==> config.mk <==
export PLATFORM = asap7
export DESIGN_NAME = core_boot_ctrl
export DESIGN_NICKNAME = d
export VERILOG_FILES = /design/src/rtl/core_boot_ctrl.sv
export SDC_FILE = /design/constraint.sdc
export NUM_CORES = 1
export LEC_CHECK = 0
export ABC_AREA = 1
export ABC_CLOCK_PERIOD_IN_PS = 380
export BUFFER_PORTS_ARGS = -buffer_cell BUFx2_ASAP7_75t_R
export CAP_MARGIN = 20
export CORE_ASPECT_RATIO = 0.5
export CORE_UTILIZATION = 40
export CORNER = TC
export DETAILED_ROUTE_END_ITERATION = 10
export PLACE_DENSITY = 0.6
export SLEW_MARGIN = 20
export SYNTH_ARGS = -nofsm -noshare
export SYNTH_HDL_FRONTEND = slang
export SYNTH_SLANG_ARGS = --single-unit
==> constraint.sdc <==
# times in ps, capacitances in fF
create_clock -name clk -period 380 [get_ports clk]
set_clock_uncertainty 5 [all_clocks]
set_input_delay 57 -clock clk [delete_from_list [all_inputs] [get_ports clk]]
set_output_delay 57 -clock clk [all_outputs]
set_load 2 [all_outputs]
==> src/rtl/core_boot_ctrl.sv <==
`default_nettype none
// ============================================================================
// Module   : core_boot_ctrl
// Purpose  : Boot/run sequencer for the core. Streams a program image from the
//            host into the instruction and data memories, holds the core in
//            reset for RESET_CYCLES, runs it until a halt byte appears on the
//            UART, and counts run cycles.
// Options  : CORE_BOOT_WATCHDOG_EN - abort a run to ERR after WDT_LIMIT cycles.
// Revision : 1.0 - initial release
// ============================================================================
module core_boot_ctrl #(
  parameter int unsigned INSN_DEPTH   = 12,
  parameter int unsigned DATA_DEPTH   = 12,
  parameter int unsigned RESET_CYCLES = 4,
  parameter logic [7:0]  HALT_CHAR    = 8'h04,
  parameter logic [31:0] WDT_LIMIT    = 32'd1_000_000
) (
  input  logic        clk,
  input  logic        reset,
  input  logic        start,
  input  logic        abort,
  input  logic        host_valid,
  input  logic [31:0] host_data,
  output logic        host_ready,
  output logic [31:0] insn_addr,
  output logic [31:0] insn_din,
  output logic        insn_we,
  output logic [31:0] data_addr,
  output logic [31:0] data_din,
  output logic        data_we,
  output logic        core_reset,
  output logic        run,
  input  logic [31:0] uart_dout,
  input  logic        uart_we,
  output logic        busy,
  output logic        done,
  output logic        error,
  output logic [31:0] cycles
);

  // Word counter is one bit wider than the larger depth so a full image fits.
  localparam int unsigned CW        = ((INSN_DEPTH > DATA_DEPTH) ? INSN_DEPTH : DATA_DEPTH) + 1;
  localparam logic [32:0] INSN_MAX  = 33'd1 << INSN_DEPTH;
  localparam logic [32:0] DATA_MAX  = 33'd1 << DATA_DEPTH;
  localparam logic [7:0]  RST_LAST  = 8'(RESET_CYCLES - 1);

  typedef enum logic [3:0] {
    S_IDLE      = 4'd0,
    S_INSN_LEN  = 4'd1,
    S_INSN_LOAD = 4'd2,
    S_DATA_LEN  = 4'd3,
    S_DATA_LOAD = 4'd4,
    S_CORE_RST  = 4'd5,
    S_RUN       = 4'd6,
    S_DONE      = 4'd7,
    S_ERR       = 4'd8
  } state_t;

  state_t        state_q, state_d;
  logic [CW-1:0] cnt_q, cnt_d;
  logic [CW-1:0] len_q, len_d;
  logic [7:0]    rst_cnt_q, rst_cnt_d;
  logic [31:0]   cycles_q, cycles_d;
  logic          insn_we_q, insn_we_d;
  logic [31:0]   insn_addr_q, insn_addr_d, insn_din_q, insn_din_d;
  logic          data_we_q, data_we_d;
  logic [31:0]   data_addr_q, data_addr_d, data_din_q, data_din_d;

  logic hs;
  logic last_word;
  logic halt;
  logic unused_uart_hi;

  // Only the low byte of the UART word carries the character.
  assign unused_uart_hi = ^uart_dout[31:8];

  assign host_ready = (state_q == S_INSN_LEN) || (state_q == S_INSN_LOAD) ||
                      (state_q == S_DATA_LEN) || (state_q == S_DATA_LOAD);
  // A word offered in the abort cycle is discarded, so it never produces a strobe.
  assign hs         = host_valid && host_ready && !abort;
  assign last_word  = ((cnt_q + CW'(1)) == len_q);
  assign halt       = uart_we && (uart_dout[7:0] == HALT_CHAR);

  assign run        = (state_q == S_RUN);
  assign core_reset = (state_q != S_RUN);
  assign busy       = (state_q != S_IDLE) && (state_q != S_DONE) && (state_q != S_ERR);
  assign done       = (state_q == S_DONE);
  assign error      = (state_q == S_ERR);
  assign cycles     = cycles_q;
  assign insn_we    = insn_we_q;
  assign insn_addr  = insn_addr_q;
  assign insn_din   = insn_din_q;
  assign data_we    = data_we_q;
  assign data_addr  = data_addr_q;
  assign data_din   = data_din_q;

  // Next-state, counters and registered write-port values.
  always_comb begin
    state_d     = state_q;
    cnt_d       = cnt_q;
    len_d       = len_q;
    rst_cnt_d   = rst_cnt_q;
    cycles_d    = cycles_q;
    insn_we_d   = 1'b0;
    insn_addr_d = insn_addr_q;
    insn_din_d  = insn_din_q;
    data_we_d   = 1'b0;
    data_addr_d = data_addr_q;
    data_din_d  = data_din_q;

    if (abort) begin
      state_d = S_IDLE;
    end else begin
      case (state_q)
        S_IDLE, S_DONE, S_ERR: begin
          if (start) begin
            state_d  = S_INSN_LEN;
            cycles_d = 32'd0;
          end
        end
        S_INSN_LEN: begin
          if (hs) begin
            cnt_d = '0;
            len_d = host_data[CW-1:0];
            if ({1'b0, host_data} > INSN_MAX) state_d = S_ERR;
            else if (host_data == 32'd0)      state_d = S_DATA_LEN;
            else                              state_d = S_INSN_LOAD;
          end
        end
        S_INSN_LOAD: begin
          if (hs) begin
            insn_we_d   = 1'b1;
            insn_addr_d = 32'({cnt_q, 2'b00});
            insn_din_d  = host_data;
            cnt_d       = cnt_q + CW'(1);
            if (last_word) state_d = S_DATA_LEN;
          end
        end
        S_DATA_LEN: begin
          if (hs) begin
            cnt_d     = '0;
            len_d     = host_data[CW-1:0];
            rst_cnt_d = 8'd0;
            if ({1'b0, host_data} > DATA_MAX) state_d = S_ERR;
            else if (host_data == 32'd0)      state_d = S_CORE_RST;
            else                              state_d = S_DATA_LOAD;
          end
        end
        S_DATA_LOAD: begin
          if (hs) begin
            data_we_d   = 1'b1;
            data_addr_d = 32'({cnt_q, 2'b00});
            data_din_d  = host_data;
            cnt_d       = cnt_q + CW'(1);
            rst_cnt_d   = 8'd0;
            if (last_word) state_d = S_CORE_RST;
          end
        end
        S_CORE_RST: begin
          rst_cnt_d = rst_cnt_q + 8'd1;
          if (rst_cnt_q == RST_LAST) state_d = S_RUN;
        end
        S_RUN: begin
          // The halt cycle itself is counted.
          if (cycles_q != 32'hFFFF_FFFF) cycles_d = cycles_q + 32'd1;
          if (halt) state_d = S_DONE;
`ifdef CORE_BOOT_WATCHDOG_EN
          else if (cycles_q == WDT_LIMIT) state_d = S_ERR;
`endif
        end
        default: state_d = S_IDLE;
      endcase
    end
  end

  // State and datapath registers with asynchronous active-low reset.
  always_ff @(posedge clk or negedge reset) begin
    if (!reset) begin
      state_q     <= S_IDLE;
      cnt_q       <= '0;
      len_q       <= '0;
      rst_cnt_q   <= 8'd0;
      cycles_q    <= 32'd0;
      insn_we_q   <= 1'b0;
      insn_addr_q <= 32'd0;
      insn_din_q  <= 32'd0;
      data_we_q   <= 1'b0;
      data_addr_q <= 32'd0;
      data_din_q  <= 32'd0;
    end else begin
      state_q     <= state_d;
      cnt_q       <= cnt_d;
      len_q       <= len_d;
      rst_cnt_q   <= rst_cnt_d;
      cycles_q    <= cycles_d;
      insn_we_q   <= insn_we_d;
      insn_addr_q <= insn_addr_d;
      insn_din_q  <= insn_din_d;
      data_we_q   <= data_we_d;
      data_addr_q <= data_addr_d;
      data_din_q  <= data_din_d;
    end
  end

endmodule
`default_nettype wire
==> results of run 1 <==
-- worst max path at each step --
stage	to	startpoint
final	cycles[5]	state_q[3]
after global routing	cycles[10]	state_q[3]
after CTS	cycles[5]	state_q[3]
after detailed placement	cycles[5]	state_q[3]
after global placement	cycles[10]	state_q[1]
after floorplan	cycles[23]	cycles[1]
-- logic make-up (layout without fill, tap and decap cells) --
kind of cell           count (synthesis)  after routing  share of synthesized area [%]
flip-flops                           162            162                           46.3
AND/OR/NAND/NOR                      317            317                           22.5
XOR/XNOR                              26             26                           3.15
other                                  2            200                         0.0659
buffers and inverters                262            462                           10.6
AO/OA/AOI/OAI                        227            227                           17.4
-- critical path: stages (launching register included) --
cell and delay [ps]:
DFFASRHQNx1 66, INVx2 21, NOR2x2 17, AND2x2 26
AOI21x1 22, NOR2x1 20, OR3x1 34, AOI21x1 22
BUFx10 34, BUFx12f 31, AO21x1 18, AND2x2 19
-- sequential cells by signal, indices dropped and copies added, names as in the netlist --
| signal | cells |
|---|---|
| rst_cnt_q | 8 |
| state_q | 4 |
| insn_we | 1 |
| data_we | 1 |
| insn_addr | 13 |
| insn_din | 32 |
| data_din | 32 |
| cnt_q | 13 |
| len_q | 13 |
| cycles | 32 |
| data_addr | 13 |
-- layout make-up --
| type | instances | area (sq um) | area share, % |
|---|---|---|---|
| sequential | 162 | 61.4 | 37.2 |
| multi-input combinational | 570 | 57.4 | 34.7 |
| timing repair buffer | 246 | 19.1 | 11.6 |
| tie | 200 | 8.75 | 5.30 |
| inverter | 185 | 8.28 | 5.01 |
| clock buffer | 19 | 5.55 | 3.36 |
| tap | 118 | 3.44 | 2.08 |
| clock inverter | 12 | 1.25 | 0.759 |
-- metal layers --
layer	global-route usage [%]	part of all wire (%)	vias to the layer above	routed length, microns
M1	-	-	3697	-
M2	19.0	38	5311	1110
M3	17.6	49	541	1450
M4	2.55	7.1	204	209
M5	3.47	5.8	2	171
M6	0	0	0	0
M7	0	0	-	0
-- stage by stage --
stage / cell area (sq um) / hold slack, ps / instances
after floorplan: 141 / 30.8 / 1194
after global placement: 156 / 52.6 / 1447
after detailed placement: 156 / 53.5 / 1447
after CTS: 165 / 0.106 / 1510
after global routing: 165 / 0.648 / 1512
final: 165 / 3.08 / 1512
-- cells in the final DEF, fill, tap and decap left out, types with 14 or more instances in the layout --
cell type and n:
AND2x2 31, TIEHIx1 162, BUFx2 208, OR4x1 14, BUFx16f 16, XOR2x2 19
AND3x1 65, AOI21x1 30, INVx1 178, AO21x1 133, NAND2x1 50, BUFx3 31
OAI21x1 29, DFFASRHQNx1 162, TIELOx1 38, NOR2x1 116
-- power by group --
part	leakage [nW]	internal, W	switching (W)
logic	90.6	0.000147	0.000173
clock network	10.3	0.000328	0.000242
registers	26.0	0.000393	0.0000452
total	127	0.000868	0.000460
-- what timing repair did --
item                       in CTS  in global routing
resized for setup               0                  7
hold endpoints to repair       46                  2
hold buffers                   32                  1
setup buffers                   0                  1
setup endpoints to repair       0                 20
==> metrics.yaml, run 1 <==
outcome: "complete, no violations"
grt-ovfl-total: 0
clkLatencyLatePin_ps: 82
grt_pass1_wl_mm: 4.64
place_ws_ps: 8.46
synth_common_cells: "INVx1, DFFASRHQNx1, AO21x1"
antenna_cells: 0
p_total_w: 0.00133
gp_congestion: 0.556
ctsRootBufferMaster: "BUFx8"
die_h_microns: 14.9
grt_max_degree: 67
area_delta_synth_final_pct: 24.4
peakVddDrop_mv: 3.98
finalHoldViolCount: 0
cts-buffers-inserted: 17
ys_ff_latch: 162
grt_usage_pct: 8.70
synthCells: 996
rsz0062_at_grt: "true"
timing.slew.headroom_pct: 36.7
crit_type: "reg -> reg"
cp-start-kind: "register"
layout-drive-gt1-share_pct: 25.8
first_global_vias: 9267
drt_iter0_drc: 230
start_util_pct: 40.7
setup-tns-final_ps: 0
cp.arrival_ps: 428
synth_most_common_cell: "INVx1"
finish.utilization_pct: 50.6
worst_slew_pin_slew_ps: 203
num_io_pins: 238
ctsHtreeMaxLevel: 4
synth_area_leader_cell: "DFFASRHQNx1"
hold_class: "in -> reg"
r2r-end: "cycles[5]"
yosysUniqueCellTypes: 34
wl_per_cell_microns: 1.94
synthArstFlopShare_pct: 100
hold_depth: 2
ant_nets: 0
max_freq_mhz: 2680
cp.required_ps: 434
clockBufferDepth: 2
synth-main-ff-cell: "DFFASRHQNx1"
fin_crit_ps: 373
synth_warnings: 1
clk_pin_slew_worst_paths_ps: 15
dieArea_sq_um: 413
reg2reg_slack_ps: 7
finalSetupViolCount: 0
wirelength_mm: 2.94
core_area_sq_um: 326
critPathMaxFanout: 30
fin_ws_ps: 6.79
min-delay-start: "host_data[12]"
drcViolationCount: 0
fin_nets: 1452
r2r_cells: 11
dp_hpwl_mm: 2.20
yosys-top-cells-area: "DFFASRHQNx1, AO21x1, NOR2x1, INVx1, AND3x1"
placementRows: 47
cts_tree: "built"
endpoint_kind: "register"
num_vias: 9755
dr.pass1.iters: 4
synth.top_cell.area_share_pct: 46.3
pwr_density_cell_nw_per_um2: 8040
fillCellCount: 1755
ys_seq_area_share_pct: 46.3
clock_sinks: 162
viasPerCell: 6.45
die_w_microns: 27.8
slew_violations: 0
rr_startpoint: "state_q[3]"
portBuffers: 175
hold_path_end: "data_din[12]"
syn_avg_cell_area_sq_um: 0.133
cap_violations: 0
fin_crit_sh_pct: 98.2
leakagePower_nw: 127
synth_area_sq_um: 133
No activity file was read; power rests on OpenSTA's default activity.
==> run 2, diff against run 1 <==
- CORE_MARGIN: default -> 2
==> metrics.yaml, run 2 (synthesis gave the netlist of run 1 again) <==
clock_sinks: 162  # unchanged
first_global_vias: 9252  # -0.16%
p_int_w: 0.000872  # +0.55%
grt_pass1_wl_mm: 4.92  # +6.0%
p_clk_share_pct: 43.6  # +0.7 points
leakagePower_nw: 127  # about the same
hold_class: "in -> async"
area_delta_synth_final_pct: 25.1
cp.arrival_ps: 419  # -8 ps
dieArea_sq_um: 503  # +22%
fin_hold_ws_ps: 4.66  # +1.58 ps
antenna_cells: 0  # unchanged
cp-start-kind: "register"
crit_type: "reg -> reg"
clk_pin_slew_worst_paths_ps: 14  # about the same
layout_commonest_cell: "BUFx2"
endpoint_kind: "register"
wl_per_cell_microns: 2.10  # +7.7%
p_sw_w: 0.000471  # +2.4%
finalHoldViolCount: 0  # unchanged
dp_hpwl_mm: 2.44  # +10%
placementRows: 47  # unchanged
max_freq_mhz: 2720  # +1.6%
ctsHtreeMaxLevel: 4  # unchanged
die_h_microns: 16.9  # +13%
fin_crit_sh_pct: 96.7  # -1.5 points
cap_violations: 0  # unchanged
ant_nets: 0  # unchanged
pwr_density_cell_nw_per_um2: 8090  # +0.63%
viasPerCell: 6.52  # +1.1%
final_cell_mix: "BUFx2, INVx1, DFFASRHQNx1, TIEHIx1, AO21x1"
drt_iter0_drc: 246  # +7.0%
drcViolationCount: 0  # unchanged
num_io_pins: 238  # unchanged
cts_tree: "built"
cts-buffers-inserted: 17  # unchanged
clkLatencyLatePin_ps: 83  # about the same
grt_max_degree: 67  # unchanged
gp_congestion: 0.559  # +0.49%
reg2reg_slack_ps: 13  # +6 ps
clockBufferDepth: 2  # unchanged
die_w_microns: 29.8  # +7.2%
slew_violations: 0  # unchanged
finalSetupViolCount: 0  # unchanged
core_area_sq_um: 326  # unchanged
place_ws_ps: 8.97  # +0.512 ps
fin_crit_ps: 367  # -5.82 ps
dr.pass1.iters: 2  # -2
worst_slew_pin_slew_ps: 223  # +20.0 ps
p_seq_share_pct: 32.6  # -0.4 points
switching_share_pct: 35.1  # +0.42 points
portBuffers: 175  # unchanged
timing.slew.headroom_pct: 30.5  # -6.3 points
critPathMaxFanout: 6  # -80%
wirelength_mm: 3.17  # +8.0%
num_vias: 9883  # +1.3%
start_util_pct: 40.7  # unchanged
grt_usage_pct: 7.58  # -1.1 points
setup-tns-final_ps: 0  # unchanged
ctsRootBufferMaster: "BUFx8"
power_frac_comb_pct: 23.8  # -0.3 points
outcome: "complete, no violations"
fin_ws_ps: 12.6  # +5.82 ps
grt-ovfl-total: 0  # unchanged
cp.required_ps: 432  # -3 ps
fin_nets: 1454  # +0.14%
peakVddDrop_mv: 3.91  # -1.7%
layout-drive-gt1-share_pct: 25.9  # +0.088 points
==> run 2: what timing repair did <==
| item | in CTS | in global routing |
|---|---|---|
| hold buffers | 33 | 1 |
| endpoints found under the hold margin | 48 | 1 |
| setup endpoints to repair | 0 | 16 |
| gates resized for setup | 0 | 4 |
| setup buffers | 0 | 2 |
==> run 2: layout make-up <==
cell class / instances / area [sq um]
Clock inverter: 13 / 2.22
Multi-Input combinational cell: 570 / 57.4
Timing Repair Buffer: 248 / 19.1
Inverter: 185 / 8.27
Tie cell: 200 / 8.75
Clock buffer: 19 / 5.58
Sequential cell: 162 / 61.4
Fill cell: 1767 / 160
Tap cell: 118 / 3.44
==> run 2: routing by layer <==
metal  global-route usage, %  wire, microns
M4                      1.97            218
M7                         0              0
M5                      2.92            203
M6                         0              0
M3                      16.1           1600
M2                      15.8           1150
==> run 2: through the flow <==
step,std cells,power [W],cell area (sq um),util [%]
2_1_floorplan,1194,0.000701,141,-
3_3_place_gp,1447,0.000756,156,47.7
3_5_place_dp,1447,0.000760,156,47.7
4_1_cts,1512,0.00135,166,50.8
5_1_grt,1515,0.00139,166,50.9
6_report,1515,0.00134,166,50.9
==> run 2: power groups by stage <==
stage | sequential (W) | clock [W] | combinational (W)
3_3_place_gp | 0.000446 | 0 | 0.000310
5_1_grt | 0.000442 | 0.000605 | 0.000339
6_report | 0.000438 | 0.000585 | 0.000320
3_5_place_dp | 0.000447 | 0 | 0.000313
4_1_cts | 0.000440 | 0.000590 | 0.000320
2_1_floorplan | 0.000440 | 0 | 0.000261
==> run 2: worst paths after layout <==
kind / endpoint / cells after the start / start
min in group clk: state_q[1] / 3 / abort
max in group asynchronous: insn_din[29] / 3 / reset
worst max register to register: state_q[3] / 11 / cnt_q[4]
worst min register to register: cycles[27] / 1 / cycles[27]
worst max-delay path: state_q[3] / 11 / cnt_q[4]
worst min-delay path: rst_cnt_q[7] / 2 / reset
==> run 2: worst max-delay path: stages, from the launching register on <==
cell and delay [ps]:
DFFASRHQNx1 74, NOR2x2 29, NAND2x2 27, NOR2x2 26, NAND2x2 27, XOR2x2 34
XOR2x1 24, NOR2x1 15, NAND2x1 14, OAI21x1 23, AO21x1 31, NAND2x1 11
==> run 3, diff against run 2 <==
- CELL_PAD_IN_SITES_DETAIL_PLACEMENT: default -> 1
- CELL_PAD_IN_SITES_GLOBAL_PLACEMENT: default -> 2
- CORE_UTILIZATION: 40 -> 36
- PLACE_DENSITY: 0.6 -> 0.8
- SKIP_CTS_REPAIR_TIMING: default -> 1
==> metrics.yaml, run 3 (synthesis gave the netlist of run 1 again) <==
clock_sinks: 162  # unchanged
slew_violations: 0  # unchanged
max_freq_mhz: 2730  # +0.15%
slowest_stage: "DFFASRHQNx1"
critPathMaxFanout: 40  # +34
fin_ws_ps: 13.2  # +0.560 ps
dr.pass1.iters: 3  # +1
cp-start-kind: "register"
drt_iter0_drc: 239  # -2.8%
wl_per_cell_microns: 2.29  # +9.5%
peakVddDrop_mv: 4.00  # +2.2%
m3_length_mm: 1.78  # +11%
die_w_microns: 31.2  # +4.7%
dieArea_sq_um: 548  # +9.0%
ctsHtreeMaxLevel: 4  # unchanged
layoutNonFillerInstCount: 1531  # +1.1%
clk_pin_slew_worst_paths_ps: 16  # +2 ps
critPathMaxStageDelay_ps: 66  # -8 ps
grt_max_degree: 67  # unchanged
finish.utilization_pct: 46.8  # -4.2 points
layout_commonest_cell: "BUFx2"
fillCellCount: 2445  # +38%
endpoint_kind: "register"
start_util_pct: 37.0  # -3.7 points
antenna_cells: 0  # unchanged
cp.arrival_ps: 420  # about the same
path_common_cell: "AND2x2"
drcViolationCount: 0  # unchanged
core_area_sq_um: 359  # +9.9%
cts_tree: "built"
cap_violations: 0  # unchanged
timing.slew.headroom_pct: 52.2  # +22 points
num_io_pins: 238  # unchanged
viasPerCell: 6.52  # about the same
min-delay-start: "host_data[3]"
postPlaceCellArea_sq_um: 156  # +0.37%
dp_cells: 1455  # +0.55%
p_total_w: 0.00137  # +1.8%
cts-buffers-inserted: 17  # unchanged
fin_nets: 1465  # +0.76%
ctsRootBufferMaster: "BUFx8"
placementRows: 49  # +4.3%
fin_crit_sh_pct: 96.5  # -0.15 points
dp_hpwl_mm: 2.66  # +9.0%
portBuffers: 175  # unchanged
reg2reg_slack_ps: 13  # about the same
hold_depth: 2
worst_slew_pin_slew_ps: 153  # -69.4 ps
pwr_density_cell_nw_per_um2: 8160  # +0.88%
design_area_sq_um: 168  # +0.93%
num_vias: 9983  # +1.0%
wirelength_mm: 3.51  # +11%
grt-ovfl-total: 0  # unchanged
crit_type: "reg -> reg"
ant_nets: 0  # unchanged
die_h_microns: 17.6  # +4.1%
layout-drive-gt1-share_pct: 26.6  # +0.65 points
area_delta_synth_final_pct: 26.3
m4_length_microns: 193  # -11%
finalSetupViolCount: 0  # unchanged
outcome: "complete, no violations"
grt_usage_pct: 7.56  # -0.013 points
hold_path_end: "data_din[3]"
place_ws_ps: 8.83  # -0.146 ps
cp_cell_sequence: "BUFx3, AND2x2, AND2x2, INVx1, AND2x2, NOR2x1, BUFx10, AND2x2, INVx1, OAI22x1"
cp.required_ps: 433  # about the same
r2r-end: "cnt_q[11]"
clkLatencyLatePin_ps: 82  # about the same
r2r_cells: 10  # -1
leakagePower_nw: 131  # +3.1%
first_global_vias: 9411  # +1.7%
clockBufferDepth: 2  # unchanged
finalHoldViolCount: 0  # unchanged
wl_m2_mm: 1.30  # +13%
rr_startpoint: "state_q[1]"
gp_congestion: 0.553  # -1.1%
hold_class: "in -> reg"
final_cell_mix: "BUFx2, INVx1, DFFASRHQNx1, TIEHIx1, AO21x1"
grt_pass1_wl_mm: 5.27  # +7.3%
fin_crit_ps: 367  # -0.560 ps
startpoint: "state_q[1]"
[run 3: changes by cell type in the layout (fill, tap and decap cells not counted), sizes merged]
cell / change
CKINVDC: -2
BUF: +12
INV: +1
[run 3: report_power, final]
part           internal (W)  switching [W]  leakage, nW
combinational      0.000151       0.000180         93.8
clock              0.000347       0.000252         11.0
sequential         0.000393      0.0000446         26.0
total              0.000891       0.000477          131
[run 3: cell type report]
class	count	area, sq um	area share [%]
clock buffers	20	5.86	3.50
tie cells	200	8.75	5.22
repair buffers	259	20.5	12.2
flip-flops and latches	162	61.4	36.6
well taps	123	3.59	2.14
inverters	185	8.28	4.94
clock inverters	12	1.79	1.07
multi-input cells	570	57.5	34.3
[run 3: routing by layer]
metal  track usage (%)  share of wire [%]  vias up
M1                   -                  -     3723
M2                15.8                 37     5596
M3                15.9                 51      467
M4                1.93                5.5      193
M5                3.20                6.8        2
M6                   0                  0        2
M7                   0                  0        -
[run 3: worst max path at each step]
stage	slack, ps	end
finish	13	cnt_q[11]
global route	-2	cnt_q[11]
floorplan	16	cycles[23]
detailed placement	9	cycles[24]
global placement	14	cycles[28]
CTS	-4	core_reset
[run 3: metrics by stage]
step	setup TNS (ps)	hold slack (ps)
2_1_floorplan	0	30.8
3_3_place_gp	0	52.6
3_5_place_dp	0	53.3
4_1_cts	-4.11	-10.2
5_1_grt	-2.31	0.186
6_report	0	2.24
[run 3: worst max-delay path, delay by kind of cell (launching register included)]
| kind | cells | cell delay, ps |
|---|---|---|
| flip-flops | 1 | 66 |
| AO/OA/AOI/OAI | 1 | 16 |
| AND/OR/NAND/NOR | 5 | 144 |
| buffers and inverters | 4 | 107 |
